[src/rtl/core_sram_controller_if.sv]
// Core-side memory port of the RV32 core, as seen by the SRAM controller.
`timescale 1ns/1ps

interface core_sram_controller_if;
    logic [31:0] memoryAddress;
    logic [3:0]  memoryByteSelect;
    logic        memoryReadEnable;
    logic        memoryWriteEnable;
    logic [31:0] memoryDataWrite;
    logic [31:0] memoryDataRead;
    logic        memoryBusy;
    logic        memoryAccessFault;

    modport master (
        output memoryAddress,
        output memoryByteSelect,
        output memoryReadEnable,
        output memoryWriteEnable,
        output memoryDataWrite,
        input  memoryDataRead,
        input  memoryBusy,
        input  memoryAccessFault
    );

    modport slave (
        input  memoryAddress,
        input  memoryByteSelect,
        input  memoryReadEnable,
        input  memoryWriteEnable,
        input  memoryDataWrite,
        output memoryDataRead,
        output memoryBusy,
        output memoryAccessFault
    );
endinterface

[src/rtl/core_sram_controller.sv]
// Bridges the core memory port to a single-port SRAM with one-cycle read latency.
// Misaligned accesses that cross a word boundary are split into two SRAM cycles.
`timescale 1ns/1ps

module core_sram_controller #(
    parameter int unsigned ADDRESS_BITS = 9,
    parameter logic [31:0] BASE_ADDRESS = 32'h0000_0000
) (
    input  logic                    clk,
    input  logic                    rstb,
    core_sram_controller_if.slave   bus,
    output logic                    sram_csb0,
    output logic                    sram_web0,
    output logic [3:0]              sram_wmask0,
    output logic [ADDRESS_BITS-1:0] sram_addr0,
    output logic [31:0]             sram_din0,
    input  logic [31:0]             sram_dout0
);

    localparam int unsigned TAG_LSB = ADDRESS_BITS + 2;

    typedef enum logic [1:0] {
        IDLE,
        READ_LO,
        READ_HI,
        WRITE_HI
    } ControllerState;

    ControllerState state;
    ControllerState nextState;

    logic [31:0]             lowWord;
    logic                    request;
    logic [1:0]              offset;
    logic [7:0]              wideMask;
    logic                    split;
    logic [ADDRESS_BITS-1:0] wordA;
    logic [ADDRESS_BITS-1:0] wordB;
    logic                    inRange;
    logic [63:0]             wideWrite;
    logic [31:0]             byteMaskBits;
    logic [31:0]             alignedLo;
    logic [31:0]             alignedHi;

    assign request      = rstb && (bus.memoryReadEnable || bus.memoryWriteEnable);
    assign offset       = bus.memoryAddress[1:0];
    assign wideMask     = {4'b0000, bus.memoryByteSelect} << offset;
    assign split        = |wideMask[7:4];
    assign wordA        = bus.memoryAddress[TAG_LSB-1:2];
    assign wordB        = wordA + ADDRESS_BITS'(1);
    assign inRange      = (bus.memoryAddress[31:TAG_LSB] == BASE_ADDRESS[31:TAG_LSB])
                          && !(split && (&wordA));
    assign wideWrite    = {32'h0000_0000, bus.memoryDataWrite} << {offset, 3'b000};
    assign byteMaskBits = {{8{bus.memoryByteSelect[3]}}, {8{bus.memoryByteSelect[2]}},
                           {8{bus.memoryByteSelect[1]}}, {8{bus.memoryByteSelect[0]}}};
    assign alignedLo    = sram_dout0 >> {offset, 3'b000};
    assign alignedHi    = 32'({sram_dout0, lowWord} >> {offset, 3'b000});

    // State register; reset abandons any access in flight.
    always_ff @(posedge clk) begin
        if (!rstb) begin
            state <= IDLE;
        end else begin
            state <= nextState;
        end
    end

    // Hold the first word of a split read while the second word is fetched.
    always_ff @(posedge clk) begin
        if (!rstb) begin
            lowWord <= '0;
        end else if (state == READ_LO && split) begin
            lowWord <= sram_dout0;
        end
    end

    // Next-state logic plus SRAM pin and core-response decoding.
    always_comb begin
        nextState             = state;
        sram_csb0             = 1'b1;
        sram_web0             = 1'b1;
        sram_wmask0           = 4'b0000;
        sram_addr0            = '0;
        sram_din0             = '0;
        bus.memoryBusy        = 1'b0;
        bus.memoryAccessFault = 1'b0;
        bus.memoryDataRead    = '0;

        if (rstb) begin
            case (state)
                IDLE: begin
                    if (request) begin
                        if (!inRange) begin
                            bus.memoryAccessFault = 1'b1;
                        end else if (bus.memoryWriteEnable) begin
                            sram_csb0   = 1'b0;
                            sram_web0   = 1'b0;
                            sram_wmask0 = wideMask[3:0];
                            sram_addr0  = wordA;
                            sram_din0   = wideWrite[31:0];
                            if (split) begin
                                bus.memoryBusy = 1'b1;
                                nextState      = WRITE_HI;
                            end
                        end else begin
                            sram_csb0      = 1'b0;
                            sram_addr0     = wordA;
                            bus.memoryBusy = 1'b1;
                            nextState      = READ_LO;
                        end
                    end
                end
                READ_LO: begin
                    if (split) begin
                        sram_csb0      = 1'b0;
                        sram_addr0     = wordB;
                        bus.memoryBusy = 1'b1;
                        nextState      = READ_HI;
                    end else begin
                        bus.memoryDataRead = alignedLo & byteMaskBits;
                        nextState          = IDLE;
                    end
                end
                READ_HI: begin
                    bus.memoryDataRead = alignedHi & byteMaskBits;
                    nextState          = IDLE;
                end
                WRITE_HI: begin
                    sram_csb0   = 1'b0;
                    sram_web0   = 1'b0;
                    sram_wmask0 = wideMask[7:4];
                    sram_addr0  = wordB;
                    sram_din0   = wideWrite[63:32];
                    nextState   = IDLE;
                end
                default: begin
                    nextState = IDLE;
                end
            endcase
        end
    end

endmodule

[src/flat_wrapper.sv]
// flat-port wrapper written by rule: the top's interface ports become plain ports
module core_sram_controller_flat 
#(
    parameter int unsigned ADDRESS_BITS = 9,
    parameter logic [31:0] BASE_ADDRESS = 32'h0000_0000
)
  (clk, rstb, sram_csb0, sram_web0, sram_wmask0, sram_addr0, sram_din0, sram_dout0, bus_memoryAddress, bus_memoryByteSelect, bus_memoryReadEnable, bus_memoryWriteEnable, bus_memoryDataWrite, bus_memoryDataRead, bus_memoryBusy, bus_memoryAccessFault);
  core_sram_controller_if bus_i ();
  input  logic clk;
  input  logic rstb;
  output logic sram_csb0;
  output logic sram_web0;
  output logic [3:0] sram_wmask0;
  output logic [ADDRESS_BITS-1:0] sram_addr0;
  output logic [31:0] sram_din0;
  input  logic [31:0] sram_dout0;
  input wire logic [$bits(bus_i.memoryAddress)-1:0] bus_memoryAddress;
  input wire logic [$bits(bus_i.memoryByteSelect)-1:0] bus_memoryByteSelect;
  input wire logic [$bits(bus_i.memoryReadEnable)-1:0] bus_memoryReadEnable;
  input wire logic [$bits(bus_i.memoryWriteEnable)-1:0] bus_memoryWriteEnable;
  input wire logic [$bits(bus_i.memoryDataWrite)-1:0] bus_memoryDataWrite;
  output wire logic [$bits(bus_i.memoryDataRead)-1:0] bus_memoryDataRead;
  output wire logic [$bits(bus_i.memoryBusy)-1:0] bus_memoryBusy;
  output wire logic [$bits(bus_i.memoryAccessFault)-1:0] bus_memoryAccessFault;
  assign bus_i.memoryAddress = bus_memoryAddress;
  assign bus_i.memoryByteSelect = bus_memoryByteSelect;
  assign bus_i.memoryReadEnable = bus_memoryReadEnable;
  assign bus_i.memoryWriteEnable = bus_memoryWriteEnable;
  assign bus_i.memoryDataWrite = bus_memoryDataWrite;
  assign bus_memoryDataRead = bus_i.memoryDataRead;
  assign bus_memoryBusy = bus_i.memoryBusy;
  assign bus_memoryAccessFault = bus_i.memoryAccessFault;
  core_sram_controller #(.ADDRESS_BITS(ADDRESS_BITS), .BASE_ADDRESS(BASE_ADDRESS)) u_core (.clk(clk), .rstb(rstb), .bus(bus_i), .sram_csb0(sram_csb0), .sram_web0(sram_web0), .sram_wmask0(sram_wmask0), .sram_addr0(sram_addr0), .sram_din0(sram_din0), .sram_dout0(sram_dout0));
endmodule
[config.mk]
export PLATFORM = ihp-sg13g2
export DESIGN_NAME = core_sram_controller_flat
export DESIGN_NICKNAME = d
export VERILOG_FILES = /design/src/rtl/core_sram_controller_if.sv /design/src/rtl/core_sram_controller.sv /design/src/flat_wrapper.sv
export SDC_FILE = /design/constraint.sdc
export NUM_CORES = 1
export LEC_CHECK = 0
export BUFFER_PORTS_ARGS = -buffer_cell sg13g2_buf_2
export CORE_MARGIN = 20
export CORE_UTILIZATION = 48
export DETAILED_ROUTE_END_ITERATION = 6
export PLACE_DENSITY = 0.84
export SKIP_CTS_REPAIR_TIMING = 1
export SLEW_MARGIN = 40
export SYNTH_ARGS = -nofsm -noshare
export SYNTH_HDL_FRONTEND = slang
export SYNTH_SLANG_ARGS = --single-unit
[constraint.sdc]
create_clock -name clk -period 1.15 [get_ports clk]
set_input_delay 0.0575 -clock clk [delete_from_list [all_inputs] [get_ports clk]]
set_output_delay 0.0575 -clock clk [all_outputs]
set_load 0.02 [all_outputs]
# Yosys cells after proc, flatten, opt, wreduce, memory -nomap -nowiden
# Index checks and enable logic that the tools add are counted.
dict set report totals {
  ram_bits 0
  word_cells 70
  latch_bits 0
  ff_bits 34
  mem_count 0
  out_inout_bits 81
  rom_bits 0
  input_bits 104
}
dict set report classes {
  div 0
  reduce_logical 12
  n_bitwise 2
  add_sub_neg 1
  shift 4
  n_lt_le_gt_ge 0
  mux 43
  n_eq_ne 6
  mul 0
}
# op n
set op_table {}
lappend op_table {{two-way mux 32 bit} 6}
lappend op_table {{case mux 32 bit (2 select lines)} 2}
lappend op_table {{bitwise AND 32 bit} 2}
lappend op_table {{left shift 32 x 5 -> 64 bit} 1}
lappend op_table {{>> shifter 64 x 5 -> 32 bit} 1}
lappend op_table {{two-way mux 9 bit} 4}
lappend op_table {{>> shifter 32 x 5 -> 32 bit} 1}
lappend op_table {{case mux 9 bit (3 select lines)} 1}
lappend op_table {{logical NOT 21 bit} 1}
lappend op_table {{two-way mux 1 bit} 16}
lappend op_table {{two-way mux 4 bit} 4}
lappend op_table {{two-way mux 2 bit} 5}
lappend op_table {{adder 9 x 1 -> 9 bit, second input constant} 1}
lappend op_table {{AND reduction 9 bit} 1}
lappend op_table {{case mux 4 bit (2 select lines)} 1}
lappend op_table {{left shift 4 x 2 -> 8 bit} 1}
lappend op_table {{case mux 2 bit (3 select lines)} 1}
lappend op_table {{== test 2 bit, second input constant} 2}
lappend op_table {{logical AND 1 bit} 4}
lappend op_table {{!= test 2 x 1 -> 1 bit, second input constant} 2}
lappend op_table {{case mux 1 bit (2 select lines)} 2}
lappend op_table {{OR reduction 4 bit} 1}
lappend op_table {{!= test 3 x 2 -> 1 bit, second input constant} 1}
lappend op_table {{case mux 1 bit (3 select lines)} 1}
lappend op_table {{6 further kinds} 6}

# Depth between registers and ports, before layout
# Gate-level depths: netlist of the first run.
dict set report depth {
  word_depth 9
  mapped_depth 10
  depth_no_buf 5
}

# Worst setup path after synthesis of the first run
# Ideal clock, no wire load.
dict set report synth_timing {
  path_kind {input to output}
  start {input bus_memoryByteSelect[2]}
  end {output sram_wmask0[2]}
  stages 10
  arrival_time_ns 1.125
  required_time_ns 1.092
  path_buffers 5
  path_slack_ns -0.032
  cell_sequence {buf_2 > o21ai_1 > o21ai_1 > buf_2 > and3_1 > buf_4 > or4_1 > buf_4 > buf_8 > o21ai_1}
}
dict set report synth_between {
  elab_chain_len 9
  elab_cells_between_ends 10
  cone_classes {1 x shift; 5 x mux; 4 x reduce/logical}
}
# element line
set synth_lines {}
lappend synth_lines {{from (decl)} flat_wrapper.sv:18} ;# input wire logic [$bits(bus_i.memoryByteSelect)-1:0] bus_memoryByteSelect;
lappend synth_lines {{left shift 4 x 2 -> 8 bit *} core_sram_controller.sv:47} ;# assign wideMask = {4'b0000, bus.memoryByteSelect} << offset;
lappend synth_lines {{OR reduction 4 bit} core_sram_controller.sv:48} ;# assign split = |wideMask[7:4];
lappend synth_lines {{logical AND 1 bit} core_sram_controller.sv:52} ;# && !(split && (&wordA));
lappend synth_lines {{logical NOT 1 bit} core_sram_controller.sv:52}
lappend synth_lines {{logical AND 1 bit} core_sram_controller.sv:52}
lappend synth_lines {{two-way mux 4 bit} core_sram_controller.sv:93} ;# if (!inRange) begin
lappend synth_lines {{two-way mux 4 bit} core_sram_controller.sv:92} ;# if (request) begin
lappend synth_lines {{case mux 4 bit (2 select lines) *} core_sram_controller.sv:90} ;# case (state)
lappend synth_lines {{two-way mux 4 bit *} core_sram_controller.sv:89} ;# if (rstb) begin
lappend synth_lines {{to (decl)} flat_wrapper.sv:13} ;# output logic [3:0] sram_wmask0;
# Every way passes the cells marked *; elsewhere a longest branch is shown, timed or not.

# Final worst setup path of the first run
dict set report layout_timing {
  start {register u_core.state[0]}
  end {output sram_addr0[0]}
}
dict set report layout_between {
  elab_chain_len 3
  elab_cells_between_ends 5
  cone_classes {2 x eq/ne; 2 x mux; 1 x reduce/logical}
}
# element line
set layout_lines {}
lappend layout_lines {{from (decl)} core_sram_controller.sv:29} ;# ControllerState state;
lappend layout_lines {{from (signal assigned)} core_sram_controller.sv:64} ;# state <= nextState;
lappend layout_lines {{== test 2 bit (tied with other cells)} core_sram_controller.sv:90}
lappend layout_lines {{case mux 9 bit (3 select lines) *} core_sram_controller.sv:90}
lappend layout_lines {{two-way mux 9 bit *} core_sram_controller.sv:89}
lappend layout_lines {{to (decl)} flat_wrapper.sv:14} ;# output logic [ADDRESS_BITS-1:0] sram_addr0;
# Marks and branches as above.

==> reports/metrics.csv, run 1 <==
stage;metric;value;unit
timing;Fin. Hold Viols;0;
place;I/O Buffers;184;
synthesis;synthesized area;7850;um^2
synthesis;register area share after synthesis;21.2;%
detailed_routing;length of routed Metal4 wiring;3410;um
timing;max-fanout violation count;0;
cells_and_area;share of layout cells above drive strength 1;34.3;%
worst_setup_path;worst path required time;1090;ps
timing;min Tclk post-route;1460;ps
timing;worst setup margin;-305;ps
synthesis;Synth top area share;26.4;%
worst_setup_path;FF-to-FF path depth;12;
detailed_routing;Detailed Routing Iterations Pass 1;5;
grt;vias in the first global route;5381;
detailed_routing;Antenna Violating Nets Remaining;0;
die;Cell Rows;33;
detailed_routing;vias per cell;6.77;
timing;fin. max-slew vios;0;
cts;# H-tree levels;3;
timing;Clock Skews;8.69;ps
die;Die Y;168;um
detailed_routing;Metal3 routed WL;10800;um
die;Core Area;15900;um^2
die;chip width;168;um
die;IO Count;185;
worst_setup_path;Worst Path Arrival;1400;ps
cells_and_area;area grow syn2layout;49.9;%
die;initial core utilization;49.3;%
detailed_routing;DR WL/cell;30.9;um
timing;Least-Margin Pin Slew;278;ps
worst_setup_path;crit-path max FO;5;
cts;Clock Pin Slew Worst Setup and Hold Paths;40;ps
detailed_routing;DRT Metal2 WL;14000;um
place;GPL Wtd Cong;0.581;
detailed_routing;Max Used Layer;Metal5;
worst_setup_path;CP Capture Type;output pin;
cts;Root Buffer;buf_4;
place;post-DP HPWL;20100;um
grt;antenna violations before repair;0;
pwr;Power, Total;2.99;mW
detailed_routing;drt initial violations;521;
timing;Fin Hold WS;34.3;ps
cts;Clk Latency, worst-skew pair;240;ps
synthesis;most common library cells after synthesis;mux2_1 (114), nand2_1 (48), and2_1 (47);
synthesis;Synth area leaders;mux2_1 (26%), dfrbpq_1 (21%), a221oi_1 (6.5%), and2_1 (5.4%), o21ai_1 (5.3%);
run_status;outcome;complete, but fails checks;
cts;CTS Sinks;34;
pwr;Worst VDD drop;0.00413;V
timing;final setup fails;111;
timing;Max-slew headroom;88.9;%
timing;period utilization;127;%
detailed_routing;DRC Markers;0;
grt;GRT Residual Overflow;0;
synthesis;Post-Synthesis Cells;577;
detailed_routing;Vias;6204;
synthesis;Ys Warns;1;
grt;GRT Util Overall;11.1;%
cells_and_area;nets;1016;
cells_and_area;Antenna diodes;0;
timing;achievable frequency;687;MHz
cts;Num CTS Buffers;9;
detailed_routing;WL final;28300;um
min_path;worst hold path cell count;3;
worst_setup_path;startpoint types;flop;
min_path;worst hold path class;input port to flop;
synthesis;Yosys reg bits;34;
cells_and_area;Filler Cells Inserted;665;
grt;first-pass GRT wire length;36000;um
die;die area;28200;um^2
synthesis;count leader, synth;mux2_1;
synthesis;Synth Flop Type;dfrbpq_1;
run;Max Cap Viol;0;
synthesis;leading area contributor after synthesis;mux2_1;
run_status;failing checks;setup timing;
cts;CTS tree;done;
pwr;PD cells;254;nW/um^2
synthesis;count of different cell masters after synthesis;33;
worst_setup_path;critical path type;flop to output pin;
pwr;Lkg Pwr;375;nW
timing;RSZ-0062 raised after global routing;yes;
cts;Max clock buf depth;2;
grt;largest net degree at the start of global routing;9;
die;Tapcells;0;
synthesis;syn avg cell area;13.6;um^2
==> power breakdown <==
part           internal [mW]  switching (mW)  total [mW]
Clock                  0.303           0.333       0.636
Combinational          0.354           0.400       0.754
Sequential              1.59    0.0000000770        1.59
Total                   2.25           0.734        2.99
==> stage by stage <==
step | util, % | setup TNS [ps] | std cells | cell area, um^2 | setup WS (ps)
2_1_floorplan | - | 0 | 610 | 8140 | 0.539
3_3_place_gp | 66.6 | -896 | 875 | 10600 | -38.0
3_5_place_dp | 66.6 | -2230 | 875 | 10600 | -82.1
4_1_cts | 67.7 | -18780 | 890 | 10800 | -336
5_1_grt | 73.9 | -33000 | 916 | 11800 | -397
6_report | 73.9 | -22850 | 916 | 11800 | -305
==> cells in the final DEF, fill, tap and decap left out, types with 5 or more instances in the layout <==
master,Yosys,final
nor2_2,0,10
mux2_1,114,114
buf_1,40,98
nand3_1,9,9
a21o_1,15,15
nor3_1,22,7
and2_1,47,43
nand2_2,2,7
buf_4,4,10
nor2_1,37,27
a21oi_1,15,14
nor3_2,0,15
a221oi_1,35,35
a22oi_1,34,34
buf_2,8,198
nand4_1,5,5
nor2b_2,0,7
buf_8,5,46
tiehi,1,34
inv_1,19,25
buf_16,0,5
dfrbpq_1,34,32
nand2_1,48,43
o21ai_1,46,46
==> final timing paths <==
check	start	end	slack (ps)
worst max-delay path	u_core.state[0]	sram_addr0[0]	-310
worst min-delay path	bus_memoryWriteEnable	u_core.state[1]	30
worst max register to register	u_core.state[1]	u_core.lowWord[0]	-280
worst min register to register	u_core.lowWord[1]	u_core.lowWord[1]	390
==> registers in the layout (all words and copies together) (netlist names) <==
| register | count |
|---|---|
| u_core.lowWord | 32 |
| u_core.state | 2 |
==> worst max-delay path, cell delays in order (launching register included) <==
cell	delay, ps
dfrbpq_2	210
buf_8	90
and2_1	70
a221oi_1	260
nand2b_2	200
buf_1	90
nor2_2	30
a21o_1	130
buf_8	90
==> routing by layer <==
metal / vias to the layer above / global-route usage, %
Metal1: 2766 / -
Metal4: 8 / 0.824
Metal2: 2886 / 29.9
Metal5: - / 0
Metal3: 544 / 15.4
==> final cells by class <==
type / count / area [um^2] / area share [%]
multi-input cells: 466 / 5750 / 48.9
repair buffers: 348 / 3830 / 32.6
flip-flops and latches: 34 / 1670 / 14.2
tie cells: 34 / 247 / 2.10
clock buffers: 9 / 131 / 1.11
inverters: 19 / 103 / 0.879
clock inverters: 6 / 32.7 / 0.277
==> cell families after synthesis <==
family                 share of synthesized area [%]
AO/OA/AOI/OAI                                   20.6
AND/OR/NAND/NOR                                 23.0
flip-flops                                      21.2
multiplexers                                    26.4
XOR/XNOR                                       0.555
other                                         0.0925
buffers and inverters                           8.18
Power figures use the tool's default switching activity.
==> run 2: changes to the inputs <==
--- a/config.mk
+++ b/config.mk
@@ -6,6 +6,7 @@
 export NUM_CORES = 1
 export LEC_CHECK = 0
 export BUFFER_PORTS_ARGS = -buffer_cell sg13g2_buf_2
+export CORE_ASPECT_RATIO = 1.75
 export CORE_MARGIN = 20
 export CORE_UTILIZATION = 48
 export DETAILED_ROUTE_END_ITERATION = 6
==> run 2 against run 1 <==
The flow still finishes with violations (setup timing). Clock skew is 6.8 ps lower. Final cell count is 0.11% lower. Via count is 1.6% lower. Power is 10% higher. Combinational power is 1% lower. Register-to-register slack better by 350 ps. Sequential cell count stayed put. Critical path depth stayed put. Clock power is 48% higher. Sequential power hardly changed. Final area is 2.3% lower. Highest routed layer unchanged.
==> reports/metrics.csv, run 2 (synthesis gave the netlist of run 1 again) <==
stage;metric;value;unit
worst_setup_path;critical path type;flop to output pin;
place;DP Area;10500;um^2
pwr;Lkg Pwr;392;nW
cells_and_area;Antenna diodes;0;
worst_setup_path;CP Cell Sequence;nand2b_2 > buf_4 > nand2b_2 > nor2b_2 > buf_8 > a221oi_1 > nor3_1 > buf_2;
worst_setup_path;CP Capture Type;output pin;
min_path;Min-Delay Endpoint;u_core.state[1];
cells_and_area;biggest registers after layout;u_core.lowWord: 32 flops, u_core.state: 2 flops;
timing;fin. max-slew vios;0;
cts;Num CTS Buffers;9;
worst_setup_path;reg2reg start;u_core.state[0];
run_status;failing checks;setup timing;
timing;min Tclk post-route;1400;ps
worst_setup_path;Crit. Startpoint;u_core.state[1];
cells_and_area;area grow syn2layout;46.5;%
cts;# H-tree levels;3;
cells_and_area;Largest register FFs;32;
worst_setup_path;worst reg2reg setup slack;70;ps
worst_setup_path;Worst Path Arrival;1340;ps
timing;period utilization;122;%
worst_setup_path;most used cell, CP;nand2b_2;
cts;Clk Latency, worst-skew pair;170;ps
pwr;Worst VDD drop;0.00315;V
die;Die Y;209;um
run_status;outcome;complete, but fails checks;
timing;worst setup margin;-249;ps
cts;Max clock buf depth;2;
die;Cell Rows;44;
timing;Fin. Hold Viols;0;
cells_and_area;footprint of the multi-input gates;5740;um^2
cells_and_area;commonest non-fill, non-tap cell in the layout;buf_2;
detailed_routing;vias per cell;6.67;
run;Max Cap Viol;0;
detailed_routing;WL final;27000;um
place;placed cells;881;
grt;antenna violations before repair;0;
detailed_routing;DR WL/cell;29.5;um
die;initial core utilization;48.9;%
place;GPL Wtd Cong;0.640;
timing;final setup fails;79;
pwr;PD cells;286;nW/um^2
timing;post-route setup TNS;-11830;ps
worst_setup_path;slowest cell on the critical path;dfrbpq_2;
worst_setup_path;FF-to-FF path depth;8;
die;IO Count;185;
grt;vias in the first global route;5448;
detailed_routing;Vias;6107;
worst_setup_path;worst path required time;1090;ps
cells_and_area;commonest non-fill, non-tap cells in the layout;buf_2 (208), mux2_1 (114), buf_1 (97), o21ai_1 (46), nand2_1 (46);
grt;GRT Util Overall;11.6;%
die;chip width;137;um
grt;first-pass GRT wire length;37300;um
detailed_routing;Antenna Violating Nets Remaining;0;
die;die area;28600;um^2
place;I/O Buffers;184;
cells_and_area;nets;1015;
worst_setup_path;worst reg2reg path endpoint;u_core.state[0];
cells_and_area;Top reg by flops;u_core.lowWord;
cts;Root Buffer;buf_8;
worst_setup_path;Crit path largest cell delay;190;ps
timing;Least-Margin Pin Slew;246;ps
min_path;worst hold path cell count;3;
cells_and_area;final cell count without fillers;915;
grt;GRT Residual Overflow;0;
timing;RSZ-0062 raised after global routing;yes;
cells_and_area;FF/Latch Area;1670;um^2
timing;max-fanout violation count;0;
pwr;Power, Total;3.28;mW
place;post-DP HPWL;21000;um
cts;CTS Sinks;34;
cells_and_area;Filler Cells Inserted;696;
timing;Clock Skews;1.90;ps
cts;CTS tree;done;
timing;achievable frequency;715;MHz
cells_and_area;share of layout cells above drive strength 1;34.0;%
die;Tapcells;0;
min_path;hold path start;bus_memoryWriteEnable;
cells_and_area;final non-filler cell area;11500;um^2
die;Core Area;16000;um^2
worst_setup_path;crit-path max FO;4;
cts;Clock Pin Slew Worst Setup and Hold Paths;30;ps
timing;Fin Hold WS;89.9;ps
min_path;worst hold path class;input port to flop;
worst_setup_path;startpoint types;flop;
detailed_routing;drt initial violations;648;
detailed_routing;DRC Markers;0;
grt;largest net degree at the start of global routing;9;
detailed_routing;Detailed Routing Iterations Pass 1;5;
timing;Max-slew headroom;90.2;%
run 2: cell count changes in the layout (fill, tap and decap cells not counted), moves of 3 or more:
cell / change
buf_8: -8
buf_16: -4
buf_2: +10
nand2_1: +3
nand2_2: -3
run 2: worst max-delay path, delay by kind of cell, from the launching register on:
kind                   cells  cell delay, ps
flip-flops                 1             190
AO/OA/AOI/OAI              1              70
buffers and inverters      3             370
AND/OR/NAND/NOR            4             530
run 2: worst max path at each step:
| stage | to | cells after the start | slack, ps |
|---|---|---|---|
| CTS | bus_memoryDataRead[1] | 6 | -280 |
| detailed placement | sram_din0[17] | 8 | -130 |
| global placement | u_core.lowWord[2] | 9 | -100 |
| floorplan | bus_memoryDataRead[10] | 7 | 0.5 |
| global route | bus_memoryDataRead[10] | 8 | -370 |
| finish | bus_memoryDataRead[10] | 8 | -250 |
run 2: power breakdown:
part	switching, mW	internal, mW
combinational	0.390	0.352
sequential	0.0000000733	1.60
clock	0.351	0.589
total	0.742	2.54
run 2: area by class of cell:
cell class	instances	share of cell area, %
Tie cell	34	2.15
Inverter	19	0.899
Clock buffer	9	1.85
Clock inverter	6	0.284
Multi-Input combinational cell	466	49.9
Timing Repair Buffer	347	30.4
Sequential cell	34	14.5
run 2: metrics by stage:
stage | worst slack (ps) | util [%]
after CTS | -276 | 67.1
after global placement | -99.0 | 65.5
final | -249 | 71.7
after floorplan | 0.539 | -
after global routing | -370 | 71.7
after detailed placement | -126 | 65.5
run 2: routing by layer:
metal | vias up | part of all wire (%) | wire length, um | global-route usage (%)
Metal3 | 505 | 40 | 10800 | 16.5
Metal5 | - | 0.078 | 21 | 0
Metal2 | 2822 | 48 | 12900 | 30.4
Metal1 | 2768 | - | - | -
Metal4 | 12 | 12 | 3260 | 0.944
==> run 3: changes to the inputs <==
--- a/config.mk
+++ b/config.mk
@@ -8,8 +8,9 @@
 export BUFFER_PORTS_ARGS = -buffer_cell sg13g2_buf_2
 export CORE_ASPECT_RATIO = 1.75
 export CORE_MARGIN = 20
-export CORE_UTILIZATION = 48
+export CORE_UTILIZATION = 50
 export DETAILED_ROUTE_END_ITERATION = 6
+export MAX_ROUTING_LAYER = Metal4
 export PLACE_DENSITY = 0.84
 export SKIP_CTS_REPAIR_TIMING = 1
 export SLEW_MARGIN = 40
==> constraint.sdc (replaced) <==
create_clock -name clk -period 1.7 [get_ports clk]
set_input_delay 0.085 -clock clk [delete_from_list [all_inputs] [get_ports clk]]
set_output_delay 0.085 -clock clk [all_outputs]
set_load 0.02 [all_outputs]
==> run 3 against run 2 <==
The flow now finishes without violations. Worst setup slack improved by 380 ps. Combinational power fell by 41%. Largest power group unchanged. Utilization fell by 6.6 points. Count of clock-buffer cells in the layout unchanged. Register-to-register slack better by 450 ps. Clock skew up 0.57 ps. Final cell count decreased by 10%.
==> reports/metrics.csv, run 3 (synthesis gave the netlist of run 1 again) <==
stage;metric;value;unit
worst_setup_path;slowest cell on the critical path;or4_1;
cells_and_area;Largest register FFs;32;
timing;Clock Skews;2.47;ps
worst_setup_path;Worst Path Arrival;1480;ps
pwr;Worst VDD drop;0.00379;V
grt;Metal4 Use GR;0.776;%
cts;Clock Pin Slew Worst Setup and Hold Paths;30;ps
die;Core Area;15400;um^2
min_path;Min-Delay Endpoint;u_core.state[1];
pwr;switching part of the total;22.4;%
die;die area;27700;um^2
cells_and_area;Antenna diodes;0;
detailed_routing;drt initial violations;420;
detailed_routing;length of routed Metal4 wiring;2020;um
detailed_routing;WL final;23900;um
timing;min Tclk post-route;1570;ps
run_status;outcome;completed;
grt;Metal3 usage;16.2;%
cells_and_area;biggest registers after layout;u_core.lowWord: 32 flops, u_core.state: 2 flops;
worst_setup_path;worst path required time;1620;ps
run;Max Cap Viol;0;
worst_setup_path;Crit path largest cell delay;360;ps
timing;Fin. Hold Viols;0;
worst_setup_path;worst reg2reg setup slack;520;ps
min_path;worst hold path class;input port to flop;
cts;Root Buffer;buf_8;
worst_setup_path;CP Cell Sequence;nor2b_1 > nand3b_1 > or4_1 > buf_4 > o21ai_1 > buf_2;
timing;Least-Margin Pin Slew;390;ps
place;GPL Wtd Cong;0.803;
min_path;worst hold path cell count;3;
timing;period utilization;92.1;%
pwr;Comb pwr share;20.1;%
detailed_routing;vias per cell;6.66;
cts;CTS Sinks;34;
grt;first-pass GRT wire length;35600;um
pwr;Lkg Pwr;392;nW
place;Post-Place Worst Slack;193;ps
timing;fin. max-slew vios;0;
worst_setup_path;reg2reg start;u_core.state[1];
worst_setup_path;worst reg2reg path endpoint;u_core.lowWord[19];
detailed_routing;DR WL/cell;29.0;um
worst_setup_path;crit-path max FO;8;
grt;largest net degree at the start of global routing;9;
pwr;Pint;1.68;mW
cells_and_area;nets;922;
grt;antenna violations before repair;0;
cts;Num CTS Buffers;9;
timing;max-fanout violation count;0;
timing;achievable frequency;639;MHz
worst_setup_path;startpoint types;flop;
cts;Clk Latency, worst-skew pair;170;ps
cells_and_area;share of layout cells above drive strength 1;25.8;%
die;IO Count;185;
pwr;sequential power share;50.0;%
cts;CTS tree;done;
detailed_routing;Vias;5476;
timing;Max-slew headroom;84.5;%
die;Tapcells;0;
min_path;hold path start;bus_memoryWriteEnable;
detailed_routing;Detailed Routing Iterations Pass 1;5;
timing;RSZ-0062 raised after global routing;no;
grt;GRT busiest layer;Metal2;
pwr;Net Sw Power;485;uW
place;I/O Buffers;184;
cts;# H-tree levels;3;
worst_setup_path;critical path type;flop to output pin;
detailed_routing;Metal3 routed WL;9960;um
grt;GRT Util Overall;16.0;%
grt;Metal2 Use GR;30.9;%
die;Cell Rows;43;
place;post-DP HPWL;19900;um
cells_and_area;commonest non-fill, non-tap cells in the layout;buf_2 (193), mux2_1 (114), buf_1 (60), nand2_1 (48), and2_1 (47);
detailed_routing;DRC Markers;0;
detailed_routing;DRT Metal2 WL;11900;um
worst_setup_path;CP Capture Type;output pin;
grt;vias in the first global route;5166;
cts;Max clock buf depth;2;
die;chip width;135;um
pwr;PD cells;217;nW/um^2
cells_and_area;commonest non-fill, non-tap cell in the layout;buf_2;
timing;post-route setup TNS;0;ps
timing;final setup fails;0;
grt;GRT Residual Overflow;0;
cells_and_area;area grow syn2layout;27.4;%
worst_setup_path;FF-to-FF path depth;5;
pwr;clock share of power;30.0;%
detailed_routing;Antenna Violating Nets Remaining;0;
die;Die Y;206;um
die;initial core utilization;51.1;%
timing;worst setup margin;134;ps
cells_and_area;Top reg by flops;u_core.lowWord;
run 3: layout make-up:
| cell class | count | area [um^2] |
|---|---|---|
| tie cells | 34 | 247 |
| clock buffers | 9 | 212 |
| inverters | 19 | 103 |
| repair buffers | 254 | 2200 |
| fillers | 838 | 5370 |
| clock inverters | 6 | 32.7 |
| multi-input cells | 466 | 5540 |
| flip-flops and latches | 34 | 1670 |
run 3: critical path: cells and delay by family (launching register included):
family	cells	cell delay, ps
DFF	1	200
buffers and inverters	2	280
and+or+nand+nor	3	710
AOI/OAI and AO/OA	1	100
run 3: power groups by stage:
| stage | clock network, mW | logic [mW] | registers, mW |
|---|---|---|---|
| after CTS | 0.656 | 0.426 | 1.08 |
| after global placement | 0 | 0.407 | 1.09 |
| after floorplan | 0 | 0.253 | 1.09 |
| final | 0.649 | 0.436 | 1.08 |
| after detailed placement | 0 | 0.425 | 1.09 |
| after global routing | 0.689 | 0.468 | 1.08 |
run 3: through the flow:
stage	hold WS [ps]	cells	utilization, %	instance area (um^2)	total power, mW
floorplan	193	610	-	8090	1.35
global placement	289	806	63.4	9740	1.50
detailed placement	301	806	63.4	9740	1.52
CTS	108	821	65.0	9990	2.17
global route	114	822	65.1	10000	2.24
finish	117	822	65.1	10000	2.17
run 3: worst max path at each step:
stage / startpoint / to / slack (ps)
2_1_floorplan: bus_memoryByteSelect[2] / sram_wmask0[2] / 460
3_3_place_gp: bus_memoryAddress[0] / bus_memoryDataRead[21] / 260
3_5_place_dp: bus_memoryAddress[0] / bus_memoryDataRead[21] / 190
4_1_cts: u_core.state[1] / bus_memoryDataRead[10] / 90
5_1_grt: u_core.state[1] / sram_din0[21] / 20
6_report: u_core.state[1] / sram_din0[16] / 130
run 3: per-layer routing:
metal   vias to the layer above  part of all wire, %
Metal5                        -                    0
Metal4                        0                  8.5
Metal3                      344                   42
Metal2                     2557                   50
Metal1                     2575                    -
